--- config.mk ---
export PLATFORM = asap7
export DESIGN_NAME = spi_multi_stream_seq
export DESIGN_NICKNAME = d
export VERILOG_FILES = /design/src/rtl/spi_multi_stream_seq.sv
export SDC_FILE = /design/constraint.sdc
export NUM_CORES = 1
export LEC_CHECK = 0
export BUFFER_PORTS_ARGS = -buffer_cell BUFx2_ASAP7_75t_R
export CAP_MARGIN = 20
export CORE_MARGIN = 1.2
export CORE_UTILIZATION = 50
export CORNER = BC
export CTS_CLUSTER_DIAMETER = 30
export DETAILED_ROUTE_END_ITERATION = 10
export PLACE_DENSITY = 0.74
export SYNTH_ARGS = -nofsm -noshare
export SYNTH_HDL_FRONTEND = slang
export SYNTH_SLANG_ARGS = --single-unit
export TNS_END_PERCENT = 50
--- constraint.sdc ---
# times in ps, capacitances in fF
create_clock -name CLK_50 -period 520 [get_ports CLK_50]
set_input_delay 0 -clock CLK_50 [delete_from_list [all_inputs] [get_ports CLK_50]]
set_output_delay 0 -clock CLK_50 [all_outputs]
set_load 5 [all_outputs]
--- src/rtl/spi_multi_stream_seq.sv ---
// spi_multi_stream_seq: sequences per-channel SPI command/header-hunt/payload fetches
// for NUM_CH streams, with enable mask, hunt timeout/retry/skip and ping-pong banks.
`default_nettype none

module spi_multi_stream_seq #(
   parameter int                  NUM_CH     = 2,
   parameter logic [NUM_CH*8-1:0] CMD_TABLE  = {8'hAA, 8'hFA},
   parameter logic [NUM_CH*8-1:0] HDR_TABLE  = {8'hAA, 8'hFA},
   parameter int                  HUNT_LIMIT = 64,
   parameter int                  MAX_RETRY  = 2,
   localparam int                 CW         = (NUM_CH > 1) ? $clog2(NUM_CH) : 1
) (
   input  logic              CLK_50,
   input  logic              reset,
   input  logic              start,
   input  logic              frame_done,
   input  logic [NUM_CH-1:0] ch_enable,
   input  logic [NUM_CH-1:0] ch_full,
   output logic [7:0]        tx_byte,
   output logic              tx_valid,
   input  logic              tx_ready,
   input  logic [7:0]        rx_byte,
   input  logic              rx_valid,
   output logic [NUM_CH-1:0] wr_en,
   output logic [7:0]        wr_data,
   output logic [NUM_CH-1:0] bank_sel,
   output logic [CW-1:0]     cur_ch,
   output logic              busy,
   output logic [NUM_CH-1:0] timeout_err
);

   localparam int HW = $clog2(HUNT_LIMIT + 1);
   localparam int RW = (MAX_RETRY > 0) ? $clog2(MAX_RETRY + 1) : 1;

   typedef enum logic [2:0] {
      IDLE    = 3'd0,
      SELECT  = 3'd1,
      REQ     = 3'd2,
      PARSE   = 3'd3,
      RECEIVE = 3'd4,
      DONE    = 3'd5
   } state_t;

   state_t            state;
   logic [NUM_CH-1:0] mask;
   logic [CW:0]       scan;     // one bit wider than cur_ch so "past the last channel" is representable
   logic [HW-1:0]     hunt;
   logic [RW-1:0]     retry;

   logic              found;
   logic [CW-1:0]     pick;
   logic [HW-1:0]     hunt_next;
   logic [CW-1:0]     cur_ch_next;
   logic [CW:0]       scan_next;
   logic [7:0]        cmd_pick;
   logic [7:0]        cmd_cur;
   logic [7:0]        hdr_cur;

   always_comb begin
      found = 1'b0;
      pick  = '0;
      for (int i = NUM_CH - 1; i >= 0; i--) begin
         if (mask[i] && (i >= int'(scan))) begin
            found = 1'b1;
            pick  = CW'(i);
         end
      end
   end

   assign hunt_next   = hunt + 1'b1;
   assign scan_next   = {1'b0, cur_ch} + 1'b1;
   // cur_ch saturates on the last channel; scan alone carries the end-of-frame condition
   assign cur_ch_next = (cur_ch == CW'(NUM_CH - 1)) ? cur_ch : cur_ch + 1'b1;
   assign cmd_pick    = CMD_TABLE[8*int'(pick) +: 8];
   assign cmd_cur     = CMD_TABLE[8*int'(cur_ch) +: 8];
   assign hdr_cur     = HDR_TABLE[8*int'(cur_ch) +: 8];

   always_ff @(posedge CLK_50) begin
      if (reset) begin
         state       <= IDLE;
         mask        <= '0;
         scan        <= '0;
         hunt        <= '0;
         retry       <= '0;
         tx_byte     <= '0;
         tx_valid    <= 1'b0;
         wr_en       <= '0;
         wr_data     <= '0;
         bank_sel    <= '0;
         cur_ch      <= '0;
         busy        <= 1'b0;
         timeout_err <= '0;
      end else begin
         wr_en <= '0;
         case (state)
            IDLE: begin
               if (start || frame_done) begin
                  mask        <= ch_enable;
                  timeout_err <= '0;
                  cur_ch      <= '0;
                  scan        <= '0;
                  busy        <= 1'b1;
                  state       <= SELECT;
               end
            end
            SELECT: begin
               if (!found) begin
                  state <= DONE;
               end else begin
                  cur_ch   <= pick;
                  scan     <= {1'b0, pick};
                  retry    <= '0;
                  hunt     <= '0;
                  tx_byte  <= cmd_pick;
                  tx_valid <= 1'b1;
                  state    <= REQ;
               end
            end
            REQ: begin
               if (tx_valid && tx_ready) begin
                  tx_valid <= 1'b0;
                  state    <= PARSE;
               end
            end
            PARSE: begin
               if (rx_valid) begin
                  hunt <= hunt_next;
                  if (rx_byte == hdr_cur) begin
                     state <= RECEIVE;
                  end else if (hunt_next == HW'(HUNT_LIMIT)) begin
                     if (retry < RW'(MAX_RETRY)) begin
                        retry    <= retry + 1'b1;
                        hunt     <= '0;
                        tx_byte  <= cmd_cur;
                        tx_valid <= 1'b1;
                        state    <= REQ;
                     end else begin
                        timeout_err[cur_ch] <= 1'b1;
                        cur_ch              <= cur_ch_next;
                        scan                <= scan_next;
                        state               <= SELECT;
                     end
                  end
               end
            end
            RECEIVE: begin
               // full wins over a same-cycle byte: that byte is dropped
               if (ch_full[cur_ch]) begin
                  bank_sel[cur_ch] <= ~bank_sel[cur_ch];
                  cur_ch           <= cur_ch_next;
                  scan             <= scan_next;
                  state            <= SELECT;
               end else if (rx_valid) begin
                  wr_en[cur_ch] <= 1'b1;
                  wr_data       <= rx_byte;
               end
            end
            DONE: begin
               busy  <= 1'b0;
               state <= IDLE;
            end
            default: begin
               busy     <= 1'b0;
               tx_valid <= 1'b0;
               state    <= IDLE;
            end
         endcase
      end
   end

endmodule

`default_nettype wire

After elaboration in Yosys (flattened, before gate mapping)
Index checks and enable logic that the tools add are counted.

storage, ports and cells
  flip-flop bits (word level) = 41
  bits in latches = 0
  memory bits (writable) = 0
  memory bits (read-only) = 0
  input port bits = 18
  output and inout bits = 25
  logic and storage cells = 138
  memories kept = 0

operators by class
  add/sub/neg operators = 4
  multiply operators = 0
  div/mod/pow operators = 0
  magnitude comparators = 5
  eq/ne operators = 17
  shift operators = 2
  mux-type cells = 68
  bitwise gates (word level) = 7
  reductions and logical operators = 22

operators by type and width
  kind                                                                           count
  8-bit 2-to-1 mux                                                               5
  7-bit 2-to-1 mux                                                               5
  2-bit 2-to-1 mux                                                               17
  16-bit by 5-bit variable part select with 8-bit output (first input constant)  2
  1-bit 2-to-1 mux                                                               23
  3-bit 2-to-1 mux                                                               7
  2-bit inequality test (second input constant)                                  9
  8-bit one-hot mux with 2 select lines                                          1
  3-bit one-hot mux with 5 select lines                                          1
  7-bit one-hot mux with 2 select lines                                          1
  6-bit AND reduction                                                            2
  8-bit equality test                                                            1
  1-bit one-hot mux with 4 select lines                                          2
  2-bit one-hot mux with 2 select lines                                          2
  2-bit one-hot mux with 4 select lines                                          1
  8-bit AND reduction                                                            1
  4-bit OR reduction                                                             2
  7-bit by 1-bit adder with 7-bit output (second input constant)                 1
  7-bit equality test (second input constant)                                    1
  7-bit AND reduction                                                            1
  3-bit by 2-bit equality test with 1-bit output (second input constant)         2
  3-bit equality test (second input constant)                                    2
  1-bit inverter                                                                 6
  2-bit AND reduction                                                            3
  21 further kinds                                                               27

Longest topological paths before layout
Gate-level depths: netlist of run 1.

  word-level depth = 10
  gate-level depth with buffers = 9
  mapped depth without buffers = 6

Worst setup path after synthesis of run 1
No wires, ideal clock.

  path kind = register to register
  start = register hunt[0]
  end = register scan[1]
  library setup time = 15.4 ps
  data arrival time = 190.1 ps
  data required time = 504.6 ps
  slack = 314.5 ps
  cell stages (with the launch flop) = 7
  buffers on the path = 0
  cells stage by stage = DFFHQNx1 > OR4x1 > OR5x1 > AO21x2 > AO211x2 > OR4x1 > NAND2x1

between the ends
  cells in the longest elaborated chain, start to end = 4

ends and longest elaborated chain
  what                                    RTL line  text
  from (decl)                             47        logic [HW-1:0] hunt;
  from (signal assigned)                  127       hunt <= hunt_next;
  7-bit by 1-bit adder with 7-bit output  70        assign hunt_next = hunt + 1'b1;
  7-bit equality test                     130       end else if (hunt_next == HW'(HUNT_LIMIT)) begin
  2-bit inequality test (no source line)  n/a
  8-bit AND reduction (no source line)    n/a
  to (signal assigned)                    111       scan <= {1'b0, pick};
  to (signal assigned)                    140       scan <= scan_next;
  to (signal assigned)                    151       scan <= scan_next;
  to (decl)                               46        logic [CW:0] scan; // one bit wider than cur_ch so "past the last channel" is representable

Every way passes these cells.
A chain may end at the register's enable or synchronous reset.

Worst setup path in the final report of run 1
  start = register cur_ch
  end = register wr_data[0]

between the ends
  cells in the longest elaborated chain, start to end = 4

ends and longest elaborated chain
  what                                                 RTL line  text
  from (decl)                                          27        output logic [CW-1:0] cur_ch,
  from (signal assigned)                               110       cur_ch <= pick;
  from (signal assigned)                               139       cur_ch <= cur_ch_next;
  from (signal assigned)                               150       cur_ch <= cur_ch_next;
  1-bit 2-to-1 mux (not written as such) (2 in a row)  148       if (ch_full[cur_ch]) begin
  1-bit inverter (no source line)                      n/a
  3-bit AND reduction (no source line)                 n/a
  to (signal assigned)                                 155       wr_data <= rx_byte;
  to (decl)                                            25        output logic [7:0] wr_data,

Every way passes these cells. The select of a mux whose other input is x is not followed.

==> results.toml, run 1 <==
[status]
run_status = "finished, final reports clean"

[power_and_ir_drop]
ir_drop_mv = 3.18
p_sw_frac = 0.441
cellLeakagePower_nw = 20.2
power_density_mw_per_mm2 = 14500
p_sw_mw = 0.218
cellInternalPower_mw = 0.275
power_frac_clock = 0.095
power.share.combinational = 0.558
sequentialPowerShare = 0.347

[worst_setup_path]
endpoint_kind = "register"
critical_path.most_common_cell = "NAND2x1_ASAP7_75t_R"
worst-setup-path-type = "reg -> reg"
worstPathCellList = "NAND2x1, OAI21x1, OR3x1, NAND2x1, OA211x2"
slowest_delay_ps = 67
critical_path.max_fanout = 17
critical_path_required_ps = 550
critical-path-slowest-cell = "DFFHQNx1_ASAP7_75t_R"
worstSetupStartpointType = "register"
critical_path_buf_inv_count = 0
cp_top_family = "simple AND/OR/NAND/NOR gates"
worstPathArrival_ps = 258

[finish]
finalNetCount = 317
final_core_density = 0.626
sequential_cell_area_um2 = 10.2
synthesis_to_finish_area_growth_pct = 19.6
antenna_cells_inserted = 0
final.fill_count = 324
multiInputGateArea_um2 = 15.0
final_layout_size_suffix_gt1_frac = 0.399

[logic_synthesis]
ys_warn_count = 1
most_repeated_cell_in_the_gate_level_netlist_after_synthesis = "INVx1_ASAP7_75t_R"
async_reset_ff_frac = 0
yosys.cell_types.count = 33
syn-instance-count = 238
sequential_share_of_the_synthesized_area = 0.359
synthFlopType = "DFFHQNx1_ASAP7_75t_R"
yosys-top-cells-count = "INVx1_ASAP7_75t_R, DFFHQNx1_ASAP7_75t_R, NAND2x1_ASAP7_75t_R"
yosysTopAreaCell = "DFFHQNx1_ASAP7_75t_R"
synthDominantCellAreaShare = 0.359
synth-seq-cells = 35
synth_area_um2 = 28.4
synthesis.area_per_instance_um2 = 0.120
synth_top_cells_by_area = "DFFHQNx1_ASAP7_75t_R, NAND2x1_ASAP7_75t_R, OA211x2_ASAP7_75t_R"

[sta]
fin_skew_ps = 3.08
max_slew_margin = 0.652
final_min_period_over_clock_period = 0.440
fin_tns_setup_ps = 0
timing_max_transition_violations_final = 0
hold_viol_final = 0
hold_slack_ps = 4.01
max_freq_mhz = 4370
final_setup_violation_count = 0
worst-slew-pin-transition_ps = 111
finalCriticalPeriod_ps = 229
smallest_setup_slack_after_layout_ps = 291
rsz_0062_raised_after_global_routing = "no"

[clock_tree]
numCtsBuffers = 5
clock_path_buffers = 2
clock_tree.htree_level_count = 2
tritoncts_num_sinks = 35
clock_latency_ps = 38
cts-root-buf = "BUFx2_ASAP7_75t_R"
cts_tree = "done"
clkSlewWorstSetupHoldPaths_ps = 21

[global_routing]
grt_start_max_net_pins = 25
grt.total_usage = 0.0724
grt_pass1_wl_um = 924
grt_pass1_vias = 2085
grt_overflow_total = 0

[floorplanning]
die_width_um = 9.94
io-pin-count = 43
rows = 27
core-area_um2 = 54.3
floorplan.initialDensity = 0.524
die_h_um = 9.94
die_area_um2 = 98.8

[drt]
drt_pre_antenna_iters = 4
drtIter0Drc = 45
route.detailed.vias_per_inst = 6.38
routed_wl_um = 558
drt_drc_violations_left = 0
routed-via-count = 2247
detail-route-antenna-nets = 0
post_drt_wl_per_cell_um = 1.59

[min_path]
holdCritPathClass = "in -> reg"

[placed_design]
buffer_ports.inserted = 40
preCtsSetupSlack_ps = 291
hpwlAfterDp_um = 407
routabilityCongestion = 0.527

[flow_run]
drv_cap = 0
state kept, by name (all words and copies together) (netlist names):
signal,cells
bank_sel,2
busy,1
cur_ch,1
hunt,7
mask,2
retry,2
scan,2
state,3
timeout_err,2
tx_byte,2
tx_valid,1
wr_data,8
wr_en,2
worst min-delay path: stages:
cell and delay [ps]:
BUFx2_ASAP7_75t_R 11, BUFx2_ASAP7_75t_R 12, NAND2x1_ASAP7_75t_R 11, OAI21x1_ASAP7_75t_R 8, AND3x1_ASAP7_75t_R 12
power by group through the flow:
stage	combinational, mW	sequential, mW	clock [mW]
6_report	0.275	0.171	0.0468
4_1_cts	0.275	0.171	0.0473
3_5_place_dp	0.269	0.175	0
5_1_grt	0.288	0.173	0.0500
3_3_place_gp	0.268	0.175	0
2_1_floorplan	0.261	0.159	0
final timing paths:
path               from          end  slack [ps]  depth (start not counted)
max reg2reg      cur_ch   wr_data[0]         291                          5
min          ch_full[0]  bank_sel[0]           4                          5
max              cur_ch   wr_data[0]         291                          5
min reg2reg  tx_byte[5]   tx_byte[5]          37                          1
stage by stage:
stage               cell area, um^2  total power, mW  instances
floorplan                      28.5            0.420        239
global placement               31.5            0.444        317
detailed placement             31.5            0.444        317
CTS                            34.0            0.493        352
global route                   34.0            0.511        352
finish                         34.0            0.493        352
what timing repair did:
action / 4_1_cts / 5_1_grt
endpoints found under the hold margin: 21 / 0
gates resized for setup: 0 / 0
setup buffers: 0 / 0
hold buffers: 29 / 0
final cells by class:
class                           count  share of cell area
Inverter                           39              0.0510
Multi-Input combinational cell    147               0.440
Tie cell                            2             0.00257
Tap cell                           54              0.0463
Clock buffer                        6              0.0129
Timing Repair Buffer               69               0.148
Sequential cell                    35               0.300
metal layers:
metal	routed length (um)	vias to the layer above	track usage
M6	0	0	0
M7	0	-	0
M4	46	34	0.0271
M5	26	0	0.0282
M1	-	913	-
M3	266	121	0.140
M2	218	1179	0.157
cell families (layout without fill, tap and decap cells):
group                     after synthesis  after routing  synth area share
xor gates and xnor gates                3              3            0.0169
AOI/OAI and AO/OA                      59             59             0.237
other                                   1              2           0.00154
and+or+nand+nor                        85             85             0.272
DFF                                    35             35             0.359
buffers and inverters                  55            114             0.114
layout by cell type, fill, tap and decap left out, types with 2 or more instances in the layout:
cell / n
OR2x2_ASAP7_75t_R: 4
NAND2x1_ASAP7_75t_R: 29
AND2x2_ASAP7_75t_R: 7
AO21x2_ASAP7_75t_R: 2
INVx2_ASAP7_75t_R: 2
AOI21x1_ASAP7_75t_R: 7
BUFx2_ASAP7_75t_R: 75
XNOR2x2_ASAP7_75t_R: 2
OR4x1_ASAP7_75t_R: 5
AO32x1_ASAP7_75t_R: 3
INVx1_ASAP7_75t_R: 37
TIELOx1_ASAP7_75t_R: 2
NOR2x1_ASAP7_75t_R: 8
OAI21x1_ASAP7_75t_R: 8
OA21x2_ASAP7_75t_R: 6
OA211x2_ASAP7_75t_R: 15
AND4x1_ASAP7_75t_R: 3
AND5x1_ASAP7_75t_R: 2
DFFHQNx1_ASAP7_75t_R: 35
OR3x1_ASAP7_75t_R: 11
AOI211x1_ASAP7_75t_R: 3
OR3x2_ASAP7_75t_R: 2
AND3x1_ASAP7_75t_R: 11
AO21x1_ASAP7_75t_R: 12
(Power assumes the default switching activity.)
==> inputs of run 2 (changes only) <==
--- a/config.mk
+++ b/config.mk
@@ -5,6 +5,7 @@
 export SDC_FILE = /design/constraint.sdc
 export NUM_CORES = 1
 export LEC_CHECK = 0
+export ABC_AREA = 1
 export BUFFER_PORTS_ARGS = -buffer_cell BUFx2_ASAP7_75t_R
 export CAP_MARGIN = 20
 export CORE_MARGIN = 1.2
@@ -12,7 +13,7 @@
 export CORNER = BC
 export CTS_CLUSTER_DIAMETER = 30
 export DETAILED_ROUTE_END_ITERATION = 10
-export PLACE_DENSITY = 0.74
+export PLACE_DENSITY = 0.77
 export SYNTH_ARGS = -nofsm -noshare
 export SYNTH_HDL_FRONTEND = slang
 export SYNTH_SLANG_ARGS = --single-unit
==> constraint.sdc (replaced) <==
# times in ps, capacitances in fF
create_clock -name CLK_50 -period 200 [get_ports CLK_50]
set_input_delay 0 -clock CLK_50 [delete_from_list [all_inputs] [get_ports CLK_50]]
set_output_delay 0 -clock CLK_50 [all_outputs]
set_load 5 [all_outputs]
==> results.toml, run 2 <==
[sta]
final_min_period_over_clock_period = 0.972
max_freq_mhz = 5150
hold_slack_ps = 2.44
fin_tns_setup_ps = 0
fin_skew_ps = 3.76
hold_viol_final = 0
worst-slew-pin-transition_ps = 56.7
finalCriticalPeriod_ps = 194
rsz_0062_raised_after_global_routing = "yes"
final_setup_violation_count = 0
max_slew_margin = 0.823
timing_max_transition_violations_final = 0

[logic_synthesis]
yosys-top-cells-count = "NAND2x1_ASAP7_75t_R, INVx1_ASAP7_75t_R, DFFHQNx1_ASAP7_75t_R"
synthFlopType = "DFFHQNx1_ASAP7_75t_R"
ys_warn_count = 1
synthesis.area_per_instance_um2 = 0.115
most_repeated_cell_in_the_gate_level_netlist_after_synthesis = "NAND2x1_ASAP7_75t_R"
synthDominantCellAreaShare = 0.326
synth-seq-cells = 35
syn-instance-count = 271
async_reset_ff_frac = 0
sequential_share_of_the_synthesized_area = 0.326
yosys.cell_types.count = 23
synth_area_um2 = 31.3
yosysTopAreaCell = "DFFHQNx1_ASAP7_75t_R"
synth_top_cells_by_area = "DFFHQNx1_ASAP7_75t_R, NAND2x1_ASAP7_75t_R, NOR2x1_ASAP7_75t_R"

[placed_design]
routabilityCongestion = 0.539
buffer_ports.inserted = 40
hpwlAfterDp_um = 458
dpl-instance-area_um2 = 36.5

[floorplanning]
die_h_um = 10.3
die_width_um = 10.3
rows = 28
io-pin-count = 43
core-area_um2 = 59.2
floorplan.initialDensity = 0.528
die_area_um2 = 106

[finish]
final_layout_size_suffix_gt1_frac = 0.414
final_non_filler_cell_area_um2 = 39.6
final_core_density = 0.669
mostFrequentLayoutCells = "BUFx2_ASAP7_75t_R, NAND2x1_ASAP7_75t_R, INVx1_ASAP7_75t_R, NOR2x1_ASAP7_75t_R, DFFHQNx1_ASAP7_75t_R"
synthesis_to_finish_area_growth_pct = 26.7
final.fill_count = 337
registers.top_by_ff_count = "wr_data"
finalNetCount = 371
largest_registers = "wr_data x8, hunt x7, state x3"
largest_register_ff_count = 8
multiInputGateArea_um2 = 18.1
antenna_cells_inserted = 0
sequential_cell_area_um2 = 10.2
final_common_cell = "BUFx2_ASAP7_75t_R"

[flow_run]
drv_cap = 0

[worst_setup_path]
critical_path.most_common_cell = "OAI21x1_ASAP7_75t_R"
worstPathArrival_ps = 221
worstPathCellList = "INVx4, NAND2x2, NOR2x2, BUFx4f, OAI21x1, BUFx3, NAND2x1, OAI21x1, AOI21x1"
endpoint_kind = "register"
critical_path.max_fanout = 6
critical_path_required_ps = 227
slowest_delay_ps = 56
worst-setup-path-type = "reg -> reg"
worstSetupStartpointType = "register"
critical-path-slowest-cell = "DFFHQNx2_ASAP7_75t_R"

[drt]
drtIter0Drc = 17
m4RoutedLength_um = 41
route.layer.m2.wl_um = 224
detail-route-antenna-nets = 0
routed-via-count = 2360
m3_wire_len_um = 297
drt_pre_antenna_iters = 3
drt_drc_violations_left = 0
post_drt_wl_per_cell_um = 1.45
route.detailed.vias_per_inst = 5.77
routed_wl_um = 592

[global_routing]
grt_pass1_vias = 2316
grt_pass1_wl_um = 1020
grt.total_usage = 0.0724
grt_overflow_total = 0
grt_start_max_net_pins = 17

[clock_tree]
clock_path_buffers = 2
numCtsBuffers = 5
clkSlewWorstSetupHoldPaths_ps = 24
cts-root-buf = "BUFx2_ASAP7_75t_R"
tritoncts_num_sinks = 35
cts_tree = "done"
clock_tree.htree_level_count = 2
clock_latency_ps = 38

[power_and_ir_drop]
ir_drop_mv = 7.03
cellLeakagePower_nw = 25.3
totalPowerFinal_mw = 1.30
power_density_mw_per_mm2 = 32700

[status]
run_status = "finished, final reports clean"

[min_path]
holdCritPathClass = "in -> reg"
-- run 2: cell types whose count changed after synthesis, sizes merged, moves of 6 or more --
cell   before  now
OA21        6   20
AOI21       7   13
NAND2      29   55
AO21       14    7
NOR2        8   36
OA211      15    7
INV        39   46
OR3        13    0
OR4         6    0
-- run 2: through the flow --
step,setup WS (ps),std cells
after floorplan,-1.05,272
after global placement,7.06,372
after detailed placement,4.07,372
after CTS,3.68,408
after global routing,-0.672,409
final,5.70,409
-- run 2: kinds of logic (layout without fill, tap and decap cells) --
| family | Yosys count | in the layout | share of synthesized area |
|---|---|---|---|
| flip-flops | 35 | 35 | 0.326 |
| other | 1 | 2 | 0.00140 |
| buffers and inverters | 58 | 139 | 0.0979 |
| AND/OR/NAND/NOR | 115 | 115 | 0.355 |
| XOR/XNOR | 1 | 1 | 0.00513 |
| AO/OA/AOI/OAI | 61 | 61 | 0.214 |
-- run 2: power by group --
| group | switching [mW] | total, mW | internal (mW) |
|---|---|---|---|
| Combinational | 0.444 | 0.747 | 0.302 |
| Sequential | 0.0374 | 0.383 | 0.346 |
| Clock | 0.0875 | 0.167 | 0.0794 |
-- run 2: path summary, 6_finish.rpt --
path	startpoint	endpoint	slack, ps	cells past startpoint
worst max-delay path	state[0]	tx_valid	6	9
worst min-delay path	reset	retry[0]	2	5
worst max register to register	state[0]	tx_valid	6	9
worst min register to register	timeout_err[1]	timeout_err[1]	37	1
-- run 2: critical path: cells and delay by family, from the launching register on --
family | cells | cell delay, ps
AO/OA/AOI/OAI | 3 | 32
buffers and inverters | 3 | 49
flip-flops | 1 | 56
AND/OR/NAND/NOR | 3 | 42
-- run 2: cell type report --
class,instances,share of cell area
clock buffer,7,0.0180
sequential,35,0.258
tap,56,0.0412
timing repair buffer,86,0.170
multi-input combinational,177,0.456
tie,2,0.00221
inverter,46,0.0541
-- run 2: routing by layer --
layer  vias up  share of wire  GRT usage
M7           -              0          0
M6           0              0          0
M5           0          0.047     0.0278
M4          36          0.069     0.0238
M3         105           0.50      0.148
M2        1218           0.38      0.151
M1        1001              -          -
-- run 2: timing repair --
action / in CTS / in global routing
setup buffers: 0 / 1
hold endpoints to repair: 22 / 0
gates resized for setup: 0 / 5
hold buffers: 29 / 0
setup endpoints to repair: 0 / 18
==> inputs of run 3 (changes only) <==
--- a/config.mk
+++ b/config.mk
@@ -11,6 +11,7 @@
 export CORE_MARGIN = 1.2
 export CORE_UTILIZATION = 50
 export CORNER = BC
+export CTS_BUF_LIST = BUFx16f_ASAP7_75t_R
 export CTS_CLUSTER_DIAMETER = 30
 export DETAILED_ROUTE_END_ITERATION = 10
 export PLACE_DENSITY = 0.77
==> results.toml, run 3 (synthesis results as in run 2) <==
[power_and_ir_drop]
cellLeakagePower_nw = 25.5
p_sw_frac = 0.405
p_sw_mw = 0.589
ir_drop_mv = 9.09
totalPowerFinal_mw = 1.45
cellInternalPower_mw = 0.864
power_frac_clock = 0.236
power.share.combinational = 0.497
sequentialPowerShare = 0.267
power_density_mw_per_mm2 = 37100

[sta]
final_min_period_over_clock_period = 0.975
hold_viol_final = 0
max_freq_mhz = 5130
timing_max_transition_violations_final = 0
finalCriticalPeriod_ps = 195
fin_skew_ps = 2.44
max_slew_margin = 0.819
worst-slew-pin-transition_ps = 57.8
final_setup_violation_count = 0
fin_tns_setup_ps = 0
rsz_0062_raised_after_global_routing = "no"
smallest_setup_slack_after_layout_ps = 5.06

[finish]
largest_registers = "wr_data x8, hunt x7, state x3"
final-instance-count-excl-fill = 391
finalNetCount = 353
mostFrequentLayoutCells = "BUFx2_ASAP7_75t_R, NAND2x1_ASAP7_75t_R, INVx1_ASAP7_75t_R, NOR2x1_ASAP7_75t_R, DFFHQNx1_ASAP7_75t_R"
final_common_cell = "BUFx2_ASAP7_75t_R"
final_layout_size_suffix_gt1_frac = 0.382
final.fill_count = 334
registers.top_by_ff_count = "wr_data"
synthesis_to_finish_area_growth_pct = 25.4
largest_register_ff_count = 8
antenna_cells_inserted = 0

[worst_setup_path]
critical_path_required_ps = 220
critical_path.max_fanout = 6
worst-setup-path-type = "reg -> reg"
worstPathArrival_ps = 215
worstSetupStartpointType = "register"
rr_worst_depth = 8
endpoint_kind = "register"

[floorplanning]
rows = 28
die_area_um2 = 106
core-area_um2 = 59.2
die_width_um = 10.3
die_h_um = 10.3
floorplan.initialDensity = 0.528
io-pin-count = 43

[min_path]
holdPathStages = 3
holdCritPathClass = "in -> reg"

[placed_design]
preCtsSetupSlack_ps = 4.07
numPlacedInstances = 372
buffer_ports.inserted = 40
hpwlAfterDp_um = 458
routabilityCongestion = 0.539

[clock_tree]
cts_tree = "done"
numCtsBuffers = 5
post_cts.repair.setup_buffers = 0
clock_path_buffers = 2
clock_latency_ps = 32
tritoncts_num_sinks = 35
cts-root-buf = "BUFx16f_ASAP7_75t_R"
clkSlewWorstSetupHoldPaths_ps = 8
clock_tree.htree_level_count = 2

[global_routing]
grt_start_max_net_pins = 17
grt_pass1_wl_um = 997
grt_pass1_vias = 2250
grt_overflow_total = 0
grt.total_usage = 0.0706

[drt]
routed_wl_um = 582
detail-route-antenna-nets = 0
route.detailed.vias_per_inst = 5.95
drtIter0Drc = 45
drt_pre_antenna_iters = 2
routed-via-count = 2328
post_drt_wl_per_cell_um = 1.49
drt_drc_violations_left = 0

[flow_run]
drv_cap = 0

[status]
run_status = "finished, final reports clean"
==> run 3: cell count changes in the layout (fill, tap and decap cells not counted) <==
cell                 before  now
BUFx2_ASAP7_75t_R        74   52
BUFx12_ASAP7_75t_R        1    0
BUFx4f_ASAP7_75t_R        2    0
INVx2_ASAP7_75t_R         3    5
BUFx16f_ASAP7_75t_R       0    5
BUFx6f_ASAP7_75t_R        3    2
BUFx3_ASAP7_75t_R        13   14
==> run 3: metrics by stage <==
stage / cell area, um^2 / hold slack, ps / utilization
3_3_place_gp: 36.5 / 20.8 / 0.616
4_1_cts: 39.1 / 0.138 / 0.660
6_report: 39.2 / 1.06 / 0.662
5_1_grt: 39.2 / 1.12 / 0.662
3_5_place_dp: 36.5 / 21.3 / 0.616
2_1_floorplan: 31.3 / 11.1 / -
==> run 3: layer usage <==
metal	part of all wire	up-vias	wire length [um]	GRT usage
M1	-	965	-	-
M2	0.38	1208	222	0.147
M3	0.49	119	287	0.142
M4	0.077	36	45	0.0264
M5	0.046	0	27	0.0266
M6	0	0	0	0
M7	0	-	0	0
==> run 3: layout make-up <==
type	count	area [um^2]	area share
tap	56	1.63	0.0417
timing repair buffer	68	5.31	0.135
tie	2	0.0875	0.00223
multi-input combinational	177	18.1	0.461
clock inverter	2	0.117	0.00298
sequential	35	10.2	0.261
inverter	46	2.14	0.0547
clock buffer	5	1.60	0.0409
==> run 3: final timing paths <==
kind	slack, ps	to	from
max	5	hunt[6]	state[0]
min	1	mask[0]	ch_enable[0]
max reg2reg	5	hunt[6]	state[0]
min reg2reg	37	timeout_err[1]	timeout_err[1]
==> run 3: power by group through the flow <==
stage | sequential [mW] | combinational [mW] | clock, mW
5_1_grt | 0.390 | 0.758 | 0.354
6_report | 0.387 | 0.723 | 0.343
3_5_place_dp | 0.390 | 0.711 | 0
4_1_cts | 0.385 | 0.721 | 0.345
3_3_place_gp | 0.390 | 0.708 | 0
2_1_floorplan | 0.394 | 0.576 | 0
==> run 3: critical path, stage by stage, from the launching register on <==
cell and delay (ps):
DFFHQNx2_ASAP7_75t_R 51, BUFx3_ASAP7_75t_R 20, NOR2x1_ASAP7_75t_R 11, NAND2x1_ASAP7_75t_R 14, BUFx3_ASAP7_75t_R 18, AOI21x1_ASAP7_75t_R 15
NOR2x2_ASAP7_75t_R 20, INVx4_ASAP7_75t_R 11, AND3x2_ASAP7_75t_R 21
==> run 3: what timing repair did <==
action	4_1_cts	5_1_grt
hold buffers	12	0
setup endpoints to repair	0	14
hold endpoints to repair	15	0
resized for setup	0	3
